This design was run with a modified .lib file in place of the original IHP SG13G2 PDK's. Gate delays, capacitances and power were changed (see the excerpt below), so these are not the results of the original IHP SG13G2. The PDK's .lef, .gds and wire RC files are unchanged.

<file path="config.mk">
export PLATFORM = ihp-sg13g2
export DESIGN_NAME = dem_sweep_ctrl
export DESIGN_NICKNAME = d
export VERILOG_FILES = /design/src/rtl/dem_sweep_ctrl.sv
export SDC_FILE = /design/constraint.sdc
export NUM_CORES = 1
export LEC_CHECK = 0
export BUFFER_PORTS_ARGS = -buffer_cell sg13g2_buf_1
export CAP_MARGIN = 20
export CORE_MARGIN = 17
export CORE_UTILIZATION = 60
export DETAILED_ROUTE_END_ITERATION = 16
export GPL_TIMING_DRIVEN = 0
export LIB_FILES = /design/modified/sg13g2_stdcell_typ_1p20V_25C.lib
export PLACE_DENSITY = 0.75
export SYNTH_ARGS = -nofsm -noshare
export SYNTH_HDL_FRONTEND = slang
export SYNTH_SLANG_ARGS = --single-unit
export TNS_END_PERCENT = 10
</file>
<file path="constraint.sdc">
create_clock -name clk -period 3.8 [get_ports clk]
set_input_delay 1.14 -clock clk [delete_from_list [all_inputs] [get_ports clk]]
set_output_delay 1.14 -clock clk [all_outputs]
set_load 0.03 [all_outputs]
</file>
<file path="src/rtl/dem_sweep_ctrl.sv">
// dem_sweep_ctrl: steps a square-wave output through eight rates, each period
// R times shorter than the one before, holding HOLD full periods per rate.
// One shared counter serves every rate. The outputs are registered, and each
// output register is loaded from the next-state values so that it lines up
// with the counter value of the same cycle.
// Optional feature: define SWEEP_LOOP_EN to make the sweep wrap back to its
// start index instead of finishing. The sweep then ends only on stop or reset.
module dem_sweep_ctrl #(
  parameter int unsigned M    = 500000000,
  parameter int unsigned R    = 10,
  parameter int unsigned N    = 30,
  parameter int unsigned HOLD = 4
) (
  input  logic       clk,
  input  logic       reset,
  input  logic       start,
  input  logic       stop,
  input  logic       dir,
  output logic       wave,
  output logic [2:0] idx,
  output logic       tick,
  output logic       busy,
  output logic       done
);

  localparam logic [1:0] S_IDLE = 2'd0;
  localparam logic [1:0] S_RUN  = 2'd1;
  localparam logic [1:0] S_FIN  = 2'd2;

  localparam logic [N-1:0] P0 = N'(M);
  localparam logic [N-1:0] P1 = N'(M / R);
  localparam logic [N-1:0] P2 = N'(M / (R ** 2));
  localparam logic [N-1:0] P3 = N'(M / (R ** 3));
  localparam logic [N-1:0] P4 = N'(M / (R ** 4));
  localparam logic [N-1:0] P5 = N'(M / (R ** 5));
  localparam logic [N-1:0] P6 = N'(M / (R ** 6));
  localparam logic [N-1:0] P7 = N'(M / (R ** 7));

  localparam logic [7:0] HOLD_LAST = 8'(HOLD - 1);

  // Period in clk cycles for rate index k
  function automatic logic [N-1:0] period_of(input logic [2:0] k);
    case (k)
      3'd0:    period_of = P0;
      3'd1:    period_of = P1;
      3'd2:    period_of = P2;
      3'd3:    period_of = P3;
      3'd4:    period_of = P4;
      3'd5:    period_of = P5;
      3'd6:    period_of = P6;
      default: period_of = P7;
    endcase
  endfunction

  logic [1:0]   state, state_n;
  logic [N-1:0] cnt, cnt_n;
  logic [7:0]   pcnt, pcnt_n;
  logic [2:0]   idx_n;
  logic         dir_q, dir_n;
  logic         wave_n, tick_n, busy_n, done_n;
  logic [N-1:0] per_cur, per_nxt;
  logic         at_last, at_final;

  // State, counters and registered outputs
  always_ff @(posedge clk) begin
    if (reset) begin
      state <= S_IDLE;
      cnt   <= '0;
      pcnt  <= '0;
      idx   <= '0;
      dir_q <= 1'b0;
      wave  <= 1'b0;
      tick  <= 1'b0;
      busy  <= 1'b0;
      done  <= 1'b0;
    end else begin
      state <= state_n;
      cnt   <= cnt_n;
      pcnt  <= pcnt_n;
      idx   <= idx_n;
      dir_q <= dir_n;
      wave  <= wave_n;
      tick  <= tick_n;
      busy  <= busy_n;
      done  <= done_n;
    end
  end

  // Next-state, counter updates and next-cycle output values
  always_comb begin
    state_n  = state;
    cnt_n    = '0;
    pcnt_n   = pcnt;
    idx_n    = idx;
    dir_n    = dir_q;
    per_cur  = period_of(idx);
    at_last  = (cnt == per_cur - N'(1));
    at_final = dir_q ? (idx == 3'd0) : (idx == 3'd7);

    case (state)
      S_IDLE: begin
        if (start && !stop) begin
          state_n = S_RUN;
          pcnt_n  = '0;
          dir_n   = dir;
          idx_n   = {3{dir}};
        end
      end
      S_RUN: begin
        if (stop) begin
          state_n = S_IDLE;
        end else if (!at_last) begin
          cnt_n = cnt + N'(1);
        end else if (pcnt != HOLD_LAST) begin
          pcnt_n = pcnt + 8'd1;
        end else if (!at_final) begin
          pcnt_n = '0;
          idx_n  = dir_q ? (idx - 3'd1) : (idx + 3'd1);
        end else begin
`ifdef SWEEP_LOOP_EN
          pcnt_n = '0;
          idx_n  = {3{dir_q}};
`else
          state_n = S_FIN;
`endif
        end
      end
      S_FIN: begin
        state_n = S_IDLE;
      end
      default: begin
        state_n = S_IDLE;
      end
    endcase

    per_nxt = period_of(idx_n);
    busy_n  = (state_n == S_RUN);
    done_n  = (state_n == S_FIN);
    wave_n  = busy_n && (cnt_n >= (per_nxt >> 1));
    tick_n  = busy_n && (cnt_n == per_nxt - N'(1));
  end

endmodule
</file>
<file path="ihp-sg13g2_excerpts/config.mk">
# From ihp-sg13g2/config.mk (excerpt)
# A value set with ?= is a default, which the design's own settings replace.
export DONT_USE_CELLS += \
sg13g2_lgcp_1 \
sg13g2_sighold \
sg13g2_slgcp_1 \
sg13g2_dfrbp_2
export IO_PLACER_V ?= Metal2
export IO_PLACER_H ?= Metal3
export CORE_MARGIN ?= 17.5
export PLACE_DENSITY ?= 0.65
export MIN_ROUTING_LAYER    ?= Metal2
export MAX_ROUTING_LAYER    ?= Metal5
</file>
<file path="ihp-sg13g2_excerpts/tech.lef">
# From ihp-sg13g2/lef/sg13g2_tech.lef (excerpt)
LAYER Metal1
  TYPE ROUTING ;
  DIRECTION HORIZONTAL ;
  PITCH 0.42 ;
  WIDTH 0.16 ;
END Metal1
LAYER Metal2
  TYPE ROUTING ;
  DIRECTION VERTICAL ;
  PITCH 0.48 ;
  WIDTH 0.20 ;
END Metal2
LAYER Metal3
  TYPE ROUTING ;
  DIRECTION HORIZONTAL ;
  PITCH 0.42 ;
  WIDTH 0.20 ;
END Metal3
LAYER Metal4
  TYPE ROUTING ;
  DIRECTION VERTICAL ;
  PITCH 0.48 ;
  WIDTH 0.20 ;
END Metal4
LAYER Metal5
  TYPE ROUTING ;
  DIRECTION HORIZONTAL ;
  PITCH 0.42 ;
  WIDTH 0.20 ;
END Metal5
# From ihp-sg13g2/lef/sg13g2_stdcell.lef (excerpt)
SITE CoreSite
  CLASS CORE ;
  SIZE 0.48 BY 3.78 ;
END CoreSite
</file>
<file path="ihp-sg13g2_excerpts/setRC.tcl">
# From ihp-sg13g2/setRC.tcl (excerpt)
# Resistance in kohm and capacitance in pF, per um of wire. Final timing uses extracted values instead.
set_layer_rc -layer Metal2 -resistance 2.53519E-03 -capacitance 1.69121E-04
set_layer_rc -layer Metal3 -resistance 1.54329E-03 -capacitance 1.82832E-04
set_layer_rc -layer Metal4 -resistance 6.31424E-04 -capacitance 1.66454E-04
set_layer_rc -layer Metal5 -resistance 6.84051E-04 -capacitance 8.57431E-05
set_wire_rc -signal -resistance 2.07259E-03 -capacitance 1.73072E-04
set_wire_rc -clock -resistance 2.48603E-03 -capacitance 1.44812E-04
</file>
<file path="ihp-sg13g2_excerpts/modified/cells.lib">
/* modified .lib: these are not the original PDK's values */
/* Excerpt of the modified library that the flow read. It holds, for a selection of cell families,
   the type with the most instances after synthesis of run 1. Some cells of the worst setup path
   after synthesis of run 1 are included. Delay tables are given for some arcs of that path, cut to
   the rows and columns near its slews and loads. Of an arc's conditions, only those that set its
   delay on the path are kept. The other tables are samples, cut to their first index points.
   Everything else is left out. */
/* /design/modified/sg13g2_stdcell_typ_1p20V_25C.lib (modified) */
library (sg13g2_stdcell_typ_1p20V_25C) {
  delay_model : table_lookup;
  capacitive_load_unit (1,pf);
  leakage_power_unit : "1pW";
  time_unit : "1ns";
  voltage_unit : "1V";
  input_threshold_pct_fall : 50;
  input_threshold_pct_rise : 50;
  nom_voltage : 1.2;
  output_threshold_pct_fall : 50;
  output_threshold_pct_rise : 50;
  slew_lower_threshold_pct_fall : 20;
  slew_lower_threshold_pct_rise : 20;
  slew_upper_threshold_pct_fall : 80;
  slew_upper_threshold_pct_rise : 80;
  power_lut_template (POWER_7x7ds1) {
    variable_1 : input_transition_time;
    variable_2 : total_output_net_capacitance;
  }
  lu_table_template (TIMING_DELAY_7x7ds1) {
    variable_1 : input_net_transition;
    variable_2 : total_output_net_capacitance;
  }
  power_lut_template (passive_POWER_7x1ds1) {
    variable_1 : input_transition_time;
  }
  cell (sg13g2_a21oi_1) {
    area : 9.072;
    cell_leakage_power : 103.029;
    pin (Y) {
      direction : "output";
      function : "!((A1*A2)+B1)";
      max_capacitance : 0.3;
      timing () {
        related_pin : "B1";
        timing_sense : negative_unate;
        timing_type : combinational;
        when : "(A1 * !A2)";
        cell_rise (TIMING_DELAY_7x7ds1) {
          index_1 ("0.0186, 0.0966");
          index_2 ("0.001, 0.0234, 0.039");
          values ( \
            "0.0424817, 0.170767, 0.257722", \
            "0.0686152, 0.204594, 0.291787" \
          );
        }
      }
    }
    pin (A1) {
      direction : "input";
      capacitance : 0.00232072;
    }
    pin (A2) {
      direction : "input";
      capacitance : 0.00234811;
    }
    pin (B1) {
      direction : "input";
      capacitance : 0.00221628;
    }
  }
  cell (sg13g2_and2_1) {
    area : 9.072;
    cell_leakage_power : 116.969;
    pin (X) {
      direction : "output";
      function : "(A*B)";
      max_capacitance : 0.3;
    }
    pin (A) {
      direction : "input";
      capacitance : 0.00226288;
    }
    pin (B) {
      direction : "input";
      capacitance : 0.00225715;
    }
  }
  cell (sg13g2_and4_1) {
    area : 14.5152;
    pin (X) {
      direction : "output";
      function : "(A*B*C*D)";
      max_capacitance : 0.3;
      timing () {
        related_pin : "D";
        timing_sense : positive_unate;
        timing_type : combinational;
        cell_rise (TIMING_DELAY_7x7ds1) {
          index_1 ("0.0186, 0.0966, 0.174");
          index_2 ("0.001, 0.0234");
          values ( \
            "0.164809, 0.262568", \
            "0.19779, 0.296001", \
            "0.222013, 0.321458" \
          );
        }
      }
    }
    pin (A) {
      direction : "input";
      capacitance : 0.0021091;
    }
    pin (B) {
      direction : "input";
      capacitance : 0.00222125;
    }
    pin (C) {
      direction : "input";
      capacitance : 0.00221716;
    }
    pin (D) {
      direction : "input";
      capacitance : 0.00222424;
    }
  }
  cell (sg13g2_buf_1) {
    area : 7.2576;
    cell_leakage_power : 75.0156;
    pin (X) {
      direction : "output";
      function : "A";
      max_capacitance : 0.3;
    }
    pin (A) {
      direction : "input";
      capacitance : 0.00215022;
    }
  }
  cell (sg13g2_buf_2) {
    area : 9.072;
    pin (X) {
      direction : "output";
      function : "A";
      max_capacitance : 0.6;
      timing () {
        related_pin : "A";
        timing_sense : positive_unate;
        timing_type : combinational;
        cell_rise (TIMING_DELAY_7x7ds1) {
          index_1 ("0.0186, 0.0966");
          index_2 ("0.001, 0.0468");
          values ( \
            "0.0364444, 0.0820313", \
            "0.0607805, 0.10707" \
          );
        }
      }
    }
    pin (A) {
      direction : "input";
      capacitance : 0.0024883;
    }
  }
  cell (sg13g2_dfrbpq_1) {
    area : 48.9888;
    cell_leakage_power : 536.042;
    pin (Q) {
      direction : "output";
      function : "IQ";
      max_capacitance : 0.3;
      timing () {
        related_pin : "CLK";
        timing_sense : non_unate;
        timing_type : rising_edge;
        cell_rise (TIMING_DELAY_7x7ds1) {
          index_1 ("0.0186, 0.0966");
          index_2 ("0.001, 0.0234");
          values ( \
            "0.10004, 0.141796", \
            "0.124085, 0.166209" \
          );
        }
      }
    }
    pin (CLK) {
      direction : "input";
      capacitance : 0.00246502;
      internal_power () {
        rise_power (passive_POWER_7x1ds1) {
          index_1 ("0.0186, 0.0966, 0.174");
          values ( \
            "0.0113782, 0.0109803, 0.0110075" \
          );
        }
      }
    }
    pin (D) {
      direction : "input";
      capacitance : 0.00126346;
    }
    pin (RESET_B) {
      direction : "input";
      capacitance : 0.00452713;
    }
    ff (IQ,IQN) {
      clear : "RESET_B'";
      clocked_on : "CLK";
      next_state : "D";
    }
  }
  cell (sg13g2_inv_1) {
    area : 5.4432;
    cell_leakage_power : 44.7323;
    pin (Y) {
      direction : "output";
      function : "!(A)";
      max_capacitance : 0.3;
      timing () {
        related_pin : "A";
        timing_sense : negative_unate;
        timing_type : combinational;
        cell_rise (TIMING_DELAY_7x7ds1) {
          index_1 ("0.0186, 0.0966, 0.174");
          index_2 ("0.001, 0.0234");
          values ( \
            "0.0141896, 0.0585789", \
            "0.027485, 0.0878915", \
            "0.0341269, 0.111111" \
          );
        }
      }
    }
    pin (A) {
      direction : "input";
      capacitance : 0.00215059;
    }
  }
  cell (sg13g2_mux2_1) {
    area : 18.144;
    cell_leakage_power : 268.51;
    pin (X) {
      direction : "output";
      function : "(!S*A0)+(S*A1)";
      max_capacitance : 0.3;
      timing () {
        related_pin : "A0";
        timing_sense : positive_unate;
        timing_type : combinational;
        cell_rise (TIMING_DELAY_7x7ds1) {
          index_1 ("0.0186, 0.0966, 0.174");
          index_2 ("0.001, 0.0234, 0.039");
          values ( \
            "0.0738744, 0.139909, 0.181417", \
            "0.107082, 0.173428, 0.215026", \
            "0.12968, 0.196861, 0.238592" \
          );
        }
      }
    }
    pin (A0) {
      direction : "input";
      capacitance : 0.00191858;
    }
    pin (A1) {
      direction : "input";
      capacitance : 0.00199038;
    }
    pin (S) {
      direction : "input";
      capacitance : 0.00348471;
    }
  }
  cell (sg13g2_nand2_1) {
    area : 7.2576;
    cell_leakage_power : 51.9972;
    pin (Y) {
      direction : "output";
      function : "!(A*B)";
      max_capacitance : 0.3;
      timing () {
        related_pin : "A";
        timing_sense : negative_unate;
        timing_type : combinational;
        cell_rise (TIMING_DELAY_7x7ds1) {
          index_1 ("0.0186, 0.0966, 0.174");
          index_2 ("0.001, 0.0234");
          values ( \
            "0.0213549, 0.0816487", \
            "0.0410833, 0.121742", \
            "0.0509285, 0.15351" \
          );
        }
      }
      internal_power () {
        related_pin : "B";
        rise_power (POWER_7x7ds1) {
          index_1 ("0.0186, 0.0966");
          index_2 ("0.001, 0.0234");
          values ( \
            "0.00201406, 0.00216639", \
            "0.00185655, 0.00202584" \
          );
        }
      }
    }
    pin (A) {
      direction : "input";
      capacitance : 0.00256848;
    }
    pin (B) {
      direction : "input";
      capacitance : 0.00265053;
    }
  }
  cell (sg13g2_nor2_1) {
    area : 7.2576;
    cell_leakage_power : 50.5833;
    pin (Y) {
      direction : "output";
      function : "!(A+B)";
      max_capacitance : 0.3;
      internal_power () {
        related_pin : "B";
        rise_power (POWER_7x7ds1) {
          index_1 ("0.0186, 0.0966");
          index_2 ("0.001, 0.0234");
          values ( \
            "0.0027482, 0.00326222", \
            "0.00264557, 0.00295059" \
          );
        }
      }
    }
    pin (A) {
      direction : "input";
      capacitance : 0.00255417;
    }
    pin (B) {
      direction : "input";
      capacitance : 0.00245201;
    }
  }
  cell (sg13g2_nor2b_1) {
    area : 9.072;
    pin (Y) {
      direction : "output";
      function : "!(A+!B_N)";
      max_capacitance : 0.3;
      timing () {
        related_pin : "B_N";
        timing_sense : positive_unate;
        timing_type : combinational;
        cell_rise (TIMING_DELAY_7x7ds1) {
          index_1 ("0.0186, 0.0966, 0.174");
          index_2 ("0.001, 0.0234");
          values ( \
            "0.0769229, 0.217423", \
            "0.112809, 0.253574", \
            "0.135878, 0.276837" \
          );
        }
      }
    }
    pin (A) {
      direction : "input";
      capacitance : 0.00245572;
    }
    pin (B_N) {
      direction : "input";
      capacitance : 0.00190338;
    }
  }
  cell (sg13g2_o21ai_1) {
    area : 9.072;
    cell_leakage_power : 117.775;
    pin (Y) {
      direction : "output";
      function : "!((A1+A2)*B1)";
      max_capacitance : 0.3;
      timing () {
        related_pin : "A1";
        timing_sense : negative_unate;
        timing_type : combinational;
        cell_fall (TIMING_DELAY_7x7ds1) {
          index_1 ("0.0186, 0.0966, 0.174");
          index_2 ("0.001, 0.0234, 0.039");
          values ( \
            "0.0570015, 0.173902, 0.253498", \
            "0.090051, 0.217163, 0.297334", \
            "0.11056, 0.253747, 0.337085" \
          );
        }
      }
    }
    pin (A1) {
      direction : "input";
      capacitance : 0.00330412;
    }
    pin (A2) {
      direction : "input";
      capacitance : 0.00327379;
    }
    pin (B1) {
      direction : "input";
      capacitance : 0.00314544;
    }
  }
  cell (sg13g2_or2_1) {
    area : 9.072;
    cell_leakage_power : 60.8944;
    pin (X) {
      direction : "output";
      function : "(A+B)";
      max_capacitance : 0.3;
      timing () {
        related_pin : "A";
        timing_sense : positive_unate;
        timing_type : combinational;
        cell_rise (TIMING_DELAY_7x7ds1) {
          index_1 ("0.0186, 0.0966");
          index_2 ("0.001, 0.0234");
          values ( \
            "0.0383294, 0.0831919", \
            "0.0636007, 0.108819" \
          );
        }
      }
    }
    pin (A) {
      direction : "input";
      capacitance : 0.001975;
    }
    pin (B) {
      direction : "input";
      capacitance : 0.0018377;
    }
  }
  cell (sg13g2_tiehi) {
    area : 7.2576;
    cell_leakage_power : 30.775;
    pin (L_HI) {
      direction : "output";
      function : "1";
    }
  }
  cell (sg13g2_xnor2_1) {
    area : 14.5152;
    cell_leakage_power : 169.447;
    pin (Y) {
      direction : "output";
      function : "!(A^B)";
      max_capacitance : 0.3;
      timing () {
        related_pin : "A";
        timing_sense : non_unate;
        timing_type : combinational;
        cell_rise (TIMING_DELAY_7x7ds1) {
          index_1 ("0.0186, 0.0966, 0.174");
          index_2 ("0.001, 0.0234");
          values ( \
            "0.0598357, 0.205057", \
            "0.0901316, 0.240441", \
            "0.108952, 0.271004" \
          );
        }
      }
    }
    pin (A) {
      direction : "input";
      capacitance : 0.00449743;
    }
    pin (B) {
      direction : "input";
      capacitance : 0.00407065;
    }
  }
}
</file>
# results with the modified .lib
Use of the excerpt's cells after synthesis of run 1
- cells by type (library cell ; count ; area (µm²)):
    nor2_1 ; 72 ; 522.5
    nand2_1 ; 70 ; 508.0
    o21ai_1 ; 54 ; 489.9
    a21oi_1 ; 51 ; 462.7
    dfrbpq_1 ; 46 ; 2253.5
    buf_1 ; 31 ; 225.0
    xnor2_1 ; 24 ; 348.4
    and2_1 ; 23 ; 208.7
    buf_2 ; 21 ; 190.5
    inv_1 ; 18 ; 98.0
    or2_1 ; 14 ; 127.0
    mux2_1 ; 13 ; 235.9
    and4_1 ; 12 ; 174.2
    nor2b_1 ; 9 ; 81.6
    tiehi ; 1 ; 7.3
    other types (23) ; 236 ; 2845.7
    total ; 695 ; 8778.8

Worst setup path after synthesis of run 1, arc by arc
OpenSTA, ideal clock, no wires.
- kind: in2reg
- arrival at the input port: 1.1400 ns
- arc by arc (library cell ; arc ; transitions ; input transition (ns) ; load (pF) ; arc delay (ns)):
    a21oi_1 ; B1->Y ; fall->rise ; 0.0000 ; 0.0046 ; 0.0564
    and4_1 ; D->X ; rise->rise ; 0.0631 ; 0.0098 ; 0.2221
    nor2b_1 ; B_N->Y ; rise->rise ; 0.0782 ; 0.0023 ; 0.1123
    and4_1 ; D->X ; rise->rise ; 0.0462 ; 0.0046 ; 0.1924
    a21oi_1 ; A2->Y ; rise->fall ; 0.0548 ; 0.0031 ; 0.0635
    o21ai_1 ; B1->Y ; fall->rise ; 0.0406 ; 0.0025 ; 0.0475
    buf_2 ; A->X ; rise->rise ; 0.0798 ; 0.0319 ; 0.0867
    o21ai_1 ; A1->Y ; rise->fall ; 0.0496 ; 0.0021 ; 0.0762
    a21o_1 ; A2->X ; fall->fall ; 0.0447 ; 0.0023 ; 0.1101
    a221oi_1 ; B2->Y ; fall->rise ; 0.0246 ; 0.0034 ; 0.1257
    o21ai_1 ; A1->Y ; rise->fall ; 0.1078 ; 0.0046 ; 0.1139
    a221oi_1 ; A2->Y ; fall->rise ; 0.0687 ; 0.0024 ; 0.1443
    a22oi_1 ; B2->Y ; rise->fall ; 0.0965 ; 0.0013 ; 0.0587
- data arrival time: 2.5498 ns
- required time: 3.7180 ns
- slack: 1.1682 ns

# results with the modified .lib
==> flow_metrics.env, run 1 <==
export IMPL_avgSynthCellArea_sq_um=12.6
export IMPL_drt_iter0_markers=666
export IMPL_synthToLayoutAreaGrowth_pct=9.46
export IMPL_clkPwrFrac_pct=20.3
export IMPL_rrSetupSlack_ns=0.72
export IMPL_place_area_sq_mm=0.00946
export IMPL_clock_path_buffers=2
export IMPL_power_density_mw_per_mm2=111
export IMPL_pwr_share_seq_pct=63.9
export IMPL_ios=12
export IMPL_finish_utilization_pct=68.1
export IMPL_critPathKind="in -> reg"
export IMPL_critPathLaunch="stop"
export IMPL_die_w_um=155
export IMPL_final_fill_count=785
export IMPL_min_period_ns=3.14
export IMPL_period_share_pct=82.5
export IMPL_cp_num_cells=20
export IMPL_post_place_ws_ns=0.589
export IMPL_power_mw=1.06
export IMPL_hold_viol=0
export IMPL_startpoint_type="primary input"
export IMPL_fanout_violations=0
export IMPL_netlist_instances=695
export IMPL_report_final_slew_viol_count=0
export IMPL_rr_endpoint="wave"
export IMPL_crit_arrival_ns=3.19
export IMPL_num_vias=5751
export IMPL_endpoint_kind="flop"
export IMPL_power_internal_mw=0.843
export IMPL_numPortBuffers=10
export IMPL_dieHeight_um=155
export IMPL_ys_types=38
export IMPL_run_status="finished clean"
export IMPL_fp_dieArea_sq_mm=0.0240
export IMPL_first_global_vias=5389
export IMPL_core_area_sq_mm=0.0141
export IMPL_grt_start_max_net_pins=9
export IMPL_grt_overflow=0
export IMPL_endpoint="wave"
export IMPL_worst_slack_ns=0.664
export IMPL_core_rowCount=31
export IMPL_yosysSeqAreaShare_pct=25.7
export IMPL_critPathBufInv=8
export IMPL_drt_total_wl_um=22800
export IMPL_switchingPower_mw=0.222
export IMPL_swShare_pct=20.8
export IMPL_viasPerCell=7.19
export IMPL_tns_ns=0
export IMPL_nNetsFinal=805
export IMPL_combinationalPowerShare_pct=15.9
export IMPL_numCtsBuffers=9
export IMPL_antenna_found_initial=0
export IMPL_critPathSlowestCell="nand4_1"
export IMPL_grt_pass1_wl_um=35500
export IMPL_place_inst=789
export IMPL_clk_pin_slew_ns=0.04
export IMPL_track_usage_pct=13.0
export IMPL_first_pass_iters=5
export IMPL_maxSlewHeadroom_pct=86.3
export IMPL_drc_errors=0
export IMPL_dp_hpwl_um=17900
export IMPL_worstPathCellList="buf_1 > nor2_1 > nand2_1 > mux2_1 > nor2b_1 > nand2b_1 > a21o_1 > and2_1 > buf_2 > buf_4 > buf_1 > buf_8 > buf_1 > buf_2 > buf_1 > a21oi_1 > a221oi_1 > nand4_1 > a21o_1 > a22oi_1"
export IMPL_tightest_slew_ns=0.344
export IMPL_hp_class="reg -> reg"
export IMPL_cts_tree="built"
export IMPL_cts_num_sinks=46
export IMPL_cpMostUsedCell="buf_1"
export IMPL_cts_hold_buf=0
export IMPL_taps=0
export IMPL_ctsResizeCount=0
export IMPL_wl_per_cell_um=28.5
export IMPL_r2r_start="idx[0]"
export IMPL_whs_ns=0.223
export IMPL_cts_setup_buffers=0
export IMPL_n_antenna_cell=0
export IMPL_rr_worst_depth=24
export IMPL_path_delay_family="buffers and inverters"
export IMPL_finish_instance_area_sq_mm=0.00961
export IMPL_irDropWorstVdd_mv=2.31
export IMPL_synth_warnings=1
export IMPL_gp_congestion=0.573
export IMPL_finClkSkew_ns=0.0104
export IMPL_max_cap_violations=0
export IMPL_drive_above_1_share_pct=8.50
export IMPL_cpPeakStageDelay_ns=0.15
export IMPL_fin_cells=800
export IMPL_required_ns=3.85
export IMPL_cts_root_buffer="buf_4"
export IMPL_detail_route_antenna_nets=0
export IMPL_ys_ff_latch=46
export IMPL_netlist_area_sq_mm=0.00878
export IMPL_rsz0062_at_grt="false"
export IMPL_path_max_fanout=8
export IMPL_insertion_delay_ns=0.15
export IMPL_start_util_pct=62.2
export IMPL_fmaxAchievable_ghz=0.319
export IMPL_p_leak_nw=197
export IMPL_setup_viol=0
export IMPL_cts_max_level=3
sequential cells by signal, indices dropped and copies added, names as in the netlist:
| register | flops |
|---|---|
| pcnt | 8 |
| wave | 1 |
| dir_q | 1 |
| state | 1 |
| idx | 3 |
| cnt | 30 |
| done | 1 |
| tick | 1 |
worst reg2reg max path: stages (launching register included):
cell	delay, ns
dfrbpq_1	0.13
buf_8	0.04
buf_1	0.09
buf_2	0.07
buf_1	0.10
nand3b_1	0.19
o21ai_1	0.09
a221oi_1	0.10
nor4_2	0.22
and3_2	0.23
buf_4	0.07
buf_1	0.10
nand4_1	0.11
o21ai_1	0.17
buf_4	0.13
buf_1	0.13
buf_4	0.10
buf_1	0.12
buf_8	0.08
buf_1	0.12
a21oi_1	0.10
a221oi_1	0.10
o21ai_1	0.13
a221oi_1	0.17
a22oi_1	0.12
power groups by stage:
stage / clock network [mW] / logic (mW) / registers (mW)
global placement: 0 / 0.151 / 0.686
CTS: 0.218 / 0.162 / 0.680
global route: 0.236 / 0.181 / 0.680
detailed placement: 0 / 0.161 / 0.686
floorplan: 0 / 0.114 / 0.688
finish: 0.216 / 0.169 / 0.680
layout make-up:
| cell class | instances | area, sq um | area share [%] |
|---|---|---|---|
| clock buffer | 11 | 149 | 1.55 |
| sequential | 46 | 2250 | 23.4 |
| multi-input combinational | 563 | 5720 | 59.6 |
| timing repair buffer | 49 | 356 | 3.70 |
| inverter | 18 | 98.0 | 1.02 |
| buffer | 67 | 697 | 7.25 |
| tie | 46 | 334 | 3.47 |
cell families after synthesis:
| group | count (synthesis) | synth area share [%] |
|---|---|---|
| simple gates | 347 | 36.9 |
| buf+inv | 85 | 9.05 |
| xor+xnor | 40 | 6.61 |
| compound gates | 163 | 19.0 |
| flops | 46 | 25.7 |
| mux | 13 | 2.69 |
| other cells | 1 | 0.0827 |
Yosys cell counts, drive strengths merged:
library cell	count	area, sq um
buf	67	697
xor2	16	232
and2	23	209
mux2	13	236
a21oi	52	477
or3	7	88.9
xnor2	24	348
nand2b	18	169
nand2	76	573
o21ai	54	490
nor3	22	207
nor4	16	229
nand3b	12	152
a21o	11	140
dfrbpq	46	2250
nand4	17	185
and3	8	102
or2	14	127
nor2	76	566
a221oi	18	261
a22oi	28	304
nand3	30	272
nor2b	10	94.3
and4	12	174
tiehi	1	7.26
inv	18	98.0
or4	6	87.1
layer usage:
layer | track usage, % | routed length (um) | up-vias
Metal1 | - | - | 2639
Metal2 | 30.4 | 9570 | 2648
Metal3 | 21.5 | 10400 | 424
Metal4 | 1.08 | 2550 | 40
Metal5 | 0.0892 | 307 | -
worst min-delay path by stage:
stage / startpoint / endpoint / slack (ns) / depth (start not counted)
after floorplan: pcnt[6] / pcnt[6] / 0.20 / 2
after global placement: pcnt[6] / pcnt[6] / 0.21 / 2
after detailed placement: pcnt[6] / pcnt[6] / 0.21 / 2
after CTS: pcnt[6] / pcnt[6] / 0.22 / 2
after global routing: pcnt[6] / pcnt[6] / 0.23 / 2
final: pcnt[6] / pcnt[6] / 0.22 / 2
placed cells by master (no fill, tap or decap), types with 2 or more instances in the layout:
master    Yosys  routed
nand3b_1     12      12
buf_1        31      80
buf_4         8      17
xor2_1       16      16
o21ai_1      54      54
inv_1        18      18
or3_1         7       7
buf_8         7       7
a21o_1       11      11
nor4_1       11      11
a22oi_1      28      28
and3_1        6       6
xnor2_1      24      24
nand2b_1     17      17
a21oi_1      51      51
mux2_1       13      13
or4_1         6       6
and4_1       12      12
nor3_1       21      21
and3_2        2       2
nand4_1      17      17
nor2b_1       9       9
nand2_2       6       6
buf_2        21      23
dfrbpq_1     46      46
a221oi_1     18      18
nor2_1       72      72
and2_1       23      23
nor2_2        4       4
or2_1        14      14
nand3_1      30      30
nor4_2        5       5
tiehi         1      46
nand2_1      70      70
Power figures use the tool's default switching activity.
==> run 2: changes to the inputs <==
==> constraint.sdc (replaced) <==
create_clock -name clk -period 3.1 [get_ports clk]
set_input_delay 0.93 -clock clk [delete_from_list [all_inputs] [get_ports clk]]
set_output_delay 0.93 -clock clk [all_outputs]
set_load 0.03 [all_outputs]
# results with the modified .lib
==> flow_metrics.env, run 2 (synthesis gave the netlist of run 1 again) <==
export IMPL_rrSetupSlack_ns=0.09
export IMPL_endpoint_kind="flop"
export IMPL_core_area_sq_mm=0.0141
export IMPL_finClkSkew_ns=0.0101
export IMPL_grt_start_max_net_pins=9
export IMPL_regArea_sq_mm=0.00225
export IMPL_path_max_fanout=8
export IMPL_cts_max_level=3
export IMPL_min_from="pcnt[6]"
export IMPL_synthToLayoutAreaGrowth_pct=10.2
export IMPL_first_pass_iters=5
export IMPL_hp_class="reg -> reg"
export IMPL_final_cell_mix="80 x buf_1, 72 x nor2_1, 68 x nand2_1"
export IMPL_taps=0
export IMPL_startpoint_type="flop"
export IMPL_wl_metal2_um=9700
export IMPL_n_antenna_cell=0
export IMPL_drt_total_wl_um=22900
export IMPL_wl_metal4_um=2540
export IMPL_setup_viol=0
export IMPL_final_fill_count=776
export IMPL_track_usage_pct=13.0
export IMPL_report_final_slew_viol_count=0
export IMPL_cts_root_buffer="buf_4"
export IMPL_start_util_pct=62.2
export IMPL_period_share_pct=97.1
export IMPL_r2r_start="idx[2]"
export IMPL_clock_path_buffers=2
export IMPL_rr_endpoint="wave"
export IMPL_fmaxAchievable_ghz=0.332
export IMPL_path_delay_family="buffers and inverters"
export IMPL_numCtsBuffers=9
export IMPL_nNetsFinal=810
export IMPL_top_regs="cnt (30), pcnt (8), idx (3)"
export IMPL_first_global_vias=5389
export IMPL_place_area_sq_mm=0.00946
export IMPL_largest_reg_flops=30
export IMPL_fp_dieArea_sq_mm=0.0240
export IMPL_hold_viol=0
export IMPL_hold_end="pcnt[6]"
export IMPL_p_leak_nw=195
export IMPL_max_cap_violations=0
export IMPL_cpPeakStageDelay_ns=0.24
export IMPL_detail_route_antenna_nets=0
export IMPL_antenna_found_initial=0
export IMPL_fanout_violations=0
export IMPL_die_w_um=155
export IMPL_cts_num_sinks=46
export IMPL_critPathSlowestCell="and4_1"
export IMPL_top_register="cnt"
export IMPL_irDropWorstVdd_mv=2.82
export IMPL_power_density_mw_per_mm2=135
export IMPL_dp_hpwl_um=17900
export IMPL_cts_hold_buf=0
export IMPL_drc_errors=0
export IMPL_core_rowCount=31
export IMPL_critPathBufInv=14
export IMPL_final_common_cell="buf_1"
export IMPL_drt_iter0_markers=651
export IMPL_rsz0062_at_grt="true"
export IMPL_run_status="finished clean"
export IMPL_wl_metal3_um=10400
export IMPL_critPathKind="reg -> reg"
export IMPL_grt_overflow=0
export IMPL_rr_worst_depth=24
export IMPL_num_vias=5775
export IMPL_min_period_ns=3.01
export IMPL_insertion_delay_ns=0.15
export IMPL_maxSlewHeadroom_pct=86.5
export IMPL_numPortBuffers=10
export IMPL_holdPathStages=2
export IMPL_ios=12
export IMPL_drive_above_1_share_pct=9.44
export IMPL_cts_tree="built"
export IMPL_worstPathCellList="buf_2 > buf_1 > buf_2 > buf_1 > buf_2 > buf_1 > inv_1 > nand3b_1 > a221oi_1 > and4_1 > buf_2 > buf_1 > and3_2 > mux2_1 > buf_4 > buf_8 > buf_1 > buf_2 > buf_1 > nor4_1 > o21ai_1 > o21ai_1 > nand4_1 > a22oi_1"
export IMPL_tightest_slew_ns=0.337
export IMPL_multiInputGateArea_sq_mm=0.00574
export IMPL_required_ns=3.15
export IMPL_grt_pass1_wl_um=35500
export IMPL_cpMostUsedCell="buf_1"
export IMPL_dieHeight_um=155
export IMPL_finish_instance_area_sq_mm=0.00967
export IMPL_wl_per_cell_um=28.4
export IMPL_crit_arrival_ns=3.06
export IMPL_gp_congestion=0.573
export IMPL_tns_ns=0
export IMPL_clk_pin_slew_ns=0.04
export IMPL_viasPerCell=7.17
run 2: changes by cell type in the layout (fill, tap and decap cells not counted), sizes merged:
cell,previous run,this run
buf,127,132
run 2: repair_timing:
| item | 4_1_cts | 5_1_grt |
|---|---|---|
| setup buffers | 0 | 5 |
| gates resized for setup | 0 | 6 |
| setup endpoints to repair | 0 | 2 |
run 2: how the worst max path moves through the flow:
stage / startpoint / end / slack [ns] / depth (start not counted)
after floorplan: stop / wave / 0.68 / 13
after global placement: stop / tick / 0.31 / 14
after detailed placement: stop / wave / 0.1 / 20
after CTS: idx[0] / wave / 0.13 / 24
after global routing: idx[2] / wave / -0.03 / 26
final: idx[2] / wave / 0.09 / 24
run 2: cell type report:
| type | instances | area share, % |
|---|---|---|
| tie | 46 | 3.45 |
| clock buffer | 11 | 1.54 |
| multi-input combinational | 563 | 59.4 |
| sequential | 46 | 23.3 |
| timing repair buffer | 54 | 4.14 |
| buffer | 67 | 7.20 |
| inverter | 18 | 1.01 |
run 2: layer usage:
layer / part of all wire, % / track usage [%] / up-vias
Metal5: 1.1 / 0.0892 / -
Metal1: - / - / 2654
Metal2: 42 / 30.4 / 2667
Metal4: 11 / 1.08 / 30
Metal3: 45 / 21.5 / 424
run 2: through the flow:
step	total power, mW	hold slack, ns	std cells	worst slack, ns	utilization, %
floorplan	0.982	0.196	740	0.678	-
global placement	1.03	0.210	750	0.309	65.0
detailed placement	1.04	0.214	789	0.0991	67.0
CTS	1.30	0.221	800	0.135	68.1
global route	1.35	0.232	805	-0.0255	68.5
finish	1.31	0.223	805	0.0903	68.5
run 2: tightest hold or removal path, stage by stage, from the launching register on:
cell and delay [ns]:
dfrbpq_1 0.12, nand2_1 0.03, a21oi_1 0.04
run 2: where the power goes:
part | internal (mW) | switching, mW | total, mW
Clock | 0.119 | 0.144 | 0.263
Combinational | 0.0837 | 0.125 | 0.209
Sequential | 0.832 | 0.00175 | 0.834
Total | 1.03 | 0.271 | 1.31
==> run 3: changes to the inputs <==
--- a/config.mk
+++ b/config.mk
@@ -13,6 +13,7 @@
 export GPL_TIMING_DRIVEN = 0
 export LIB_FILES = /design/modified/sg13g2_stdcell_typ_1p20V_25C.lib
 export PLACE_DENSITY = 0.75
+export SETUP_SLACK_MARGIN = 0.3
 export SYNTH_ARGS = -nofsm -noshare
 export SYNTH_HDL_FRONTEND = slang
 export SYNTH_SLANG_ARGS = --single-unit
# results with the modified .lib
==> flow_metrics.env, run 3 (synthesis gave the netlist of run 1 again) <==
export IMPL_nNetsFinal=825
export IMPL_clkPwrFrac_pct=20.0
export IMPL_regArea_sq_mm=0.00226
export IMPL_final_cell_mix="77 x buf_1, 71 x nor2_1, 68 x nand2_1"
export IMPL_gp_congestion=0.573
export IMPL_final_fill_count=769
export IMPL_tightest_slew_ns=0.346
export IMPL_insertion_delay_ns=0.15
export IMPL_cts_root_buffer="buf_4"
export IMPL_place_inst=789
export IMPL_first_global_vias=5427
export IMPL_final_common_cell="buf_1"
export IMPL_cts_max_level=3
export IMPL_fmaxAchievable_ghz=0.372
export IMPL_critPathKind="in -> reg"
export IMPL_drive_above_1_share_pct=12.4
export IMPL_drt_total_wl_um=23200
export IMPL_cpPeakStageDelay_ns=0.23
export IMPL_maxSlewHeadroom_pct=86.2
export IMPL_start_util_pct=62.2
export IMPL_critPathBufInv=7
export IMPL_multiInputGateArea_sq_mm=0.00578
export IMPL_clock_path_buffers=2
export IMPL_crit_arrival_ns=2.74
export IMPL_antenna_found_initial=0
export IMPL_hp_class="reg -> reg"
export IMPL_wl_per_cell_um=28.2
export IMPL_grt_use_metal3_pct=21.6
export IMPL_fanout_violations=0
export IMPL_grtUsagemetal4_pct=1.12
export IMPL_core_area_sq_mm=0.0141
export IMPL_grt_overflow=0
export IMPL_endpoint_kind="flop"
export IMPL_dp_hpwl_um=17900
export IMPL_cts_tree="built"
export IMPL_grt_pass1_wl_um=35800
export IMPL_viasPerCell=7.13
export IMPL_swShare_pct=20.7
export IMPL_cts_hold_buf=0
export IMPL_numPortBuffers=10
export IMPL_finClkSkew_ns=0.0102
export IMPL_path_delay_family="simple AND/OR/NAND/NOR gates"
export IMPL_critPathSlowestCell="and4_2"
export IMPL_detail_route_antenna_nets=0
export IMPL_fin_cells=820
export IMPL_place_area_sq_mm=0.00946
export IMPL_rrSetupSlack_ns=0.44
export IMPL_clk_pin_slew_ns=0.04
export IMPL_switchingPower_mw=0.272
export IMPL_irDropWorstVdd_mv=2.88
export IMPL_rsz0062_at_grt="true"
export IMPL_metal2_usage_pct=30.8
export IMPL_max_cap_violations=0
export IMPL_drt_iter0_markers=685
export IMPL_power_internal_mw=1.04
export IMPL_startpoint_type="primary input"
export IMPL_run_status="finished clean"
export IMPL_num_vias=5844
export IMPL_fp_dieArea_sq_mm=0.0240
export IMPL_finish_instance_area_sq_mm=0.00986
export IMPL_track_usage_pct=13.1
export IMPL_top_regs="cnt (30), pcnt (8), idx (3)"
export IMPL_report_final_slew_viol_count=0
export IMPL_worstPathCellList="buf_1 > a21oi_2 > and4_2 > buf_1 > and3_2 > mux2_1 > buf_4 > buf_8 > buf_2 > buf_2 > buf_2 > nor4_2 > o21ai_1 > o21ai_1 > nand4_1 > a22oi_1"
export IMPL_drc_errors=0
export IMPL_p_leak_nw=191
export IMPL_n_antenna_cell=0
export IMPL_numCtsBuffers=9
export IMPL_pwr_share_seq_pct=63.5
export IMPL_largest_reg_flops=30
export IMPL_cts_num_sinks=46
export IMPL_dieHeight_um=155
export IMPL_ios=12
export IMPL_first_pass_iters=5
export IMPL_grt_start_max_net_pins=9
export IMPL_synthToLayoutAreaGrowth_pct=12.3
export IMPL_setup_viol=0
export IMPL_cpMostUsedCell="buf_2"
export IMPL_hold_viol=0
export IMPL_path_max_fanout=8
export IMPL_die_w_um=155
export IMPL_combinationalPowerShare_pct=16.5
export IMPL_core_rowCount=31
export IMPL_period_share_pct=86.7
export IMPL_power_density_mw_per_mm2=133
export IMPL_required_ns=3.15
export IMPL_tns_ns=0
export IMPL_busiest_layer="Metal2"
export IMPL_top_register="cnt"
export IMPL_min_period_ns=2.69
export IMPL_taps=0
[run 3: path summary, 6_finish.rpt]
check / endpoint / from / cells past startpoint
worst max-delay path: wave / stop / 16
worst min-delay path: pcnt[6] / pcnt[6] / 2
worst max register to register: wave / idx[1] / 22
worst min register to register: pcnt[6] / pcnt[6] / 2
[run 3: cell type report]
| cell class | instances | area share [%] |
|---|---|---|
| Buffer | 67 | 7.12 |
| Multi-Input combinational cell | 563 | 58.6 |
| Clock buffer | 11 | 1.51 |
| Tie cell | 46 | 3.39 |
| Inverter | 18 | 1.01 |
| Sequential cell | 46 | 22.9 |
| Timing Repair Buffer | 69 | 5.50 |
[run 3: power groups by stage]
stage / clock network [mW] / registers (mW) / logic (mW)
6_report: 0.263 / 0.834 / 0.216
5_1_grt: 0.289 / 0.833 / 0.232
4_1_cts: 0.267 / 0.833 / 0.201
3_5_place_dp: 0 / 0.841 / 0.197
3_3_place_gp: 0 / 0.841 / 0.186
2_1_floorplan: 0 / 0.843 / 0.139
[run 3: worst register-to-register path, stage by stage, from the launching register on]
cell and delay [ns]:
dfrbpq_1 0.12, buf_8 0.05, buf_8 0.04, buf_1 0.08, nand2b_2 0.16, a221oi_1 0.20
o21ai_1 0.11, nor4_2 0.14, and3_2 0.22, buf_1 0.05, buf_1 0.04, and3_2 0.17
mux2_1 0.17, buf_4 0.07, buf_8 0.05, buf_2 0.08, buf_2 0.07, buf_2 0.08
nor4_2 0.15, o21ai_1 0.11, o21ai_1 0.15, nand4_1 0.13, a22oi_1 0.13
[run 3: layer usage]
layer | up-vias | wire (um) | part of all wire (%)
Metal1 | 2682 | - | -
Metal4 | 40 | 2930 | 13
Metal2 | 2639 | 9530 | 41
Metal3 | 483 | 10400 | 45
Metal5 | - | 255 | 1.1
[run 3: timing repair]
item	CTS	global route
setup endpoints to repair	2	2
setup buffers	10	10
pin swaps	9	31
gates resized for setup	8	24
[run 3: stage by stage]
| stage | utilization, % | power (mW) | hold WS (ns) | worst slack (ns) |
|---|---|---|---|---|
| 2_1_floorplan | - | 0.982 | 0.196 | 0.678 |
| 3_3_place_gp | 65.0 | 1.03 | 0.210 | 0.309 |
| 3_5_place_dp | 67.0 | 1.04 | 0.214 | 0.0991 |
| 4_1_cts | 68.9 | 1.30 | 0.221 | 0.288 |
| 5_1_grt | 69.8 | 1.35 | 0.232 | 0.287 |
| 6_report | 69.8 | 1.31 | 0.223 | 0.414 |
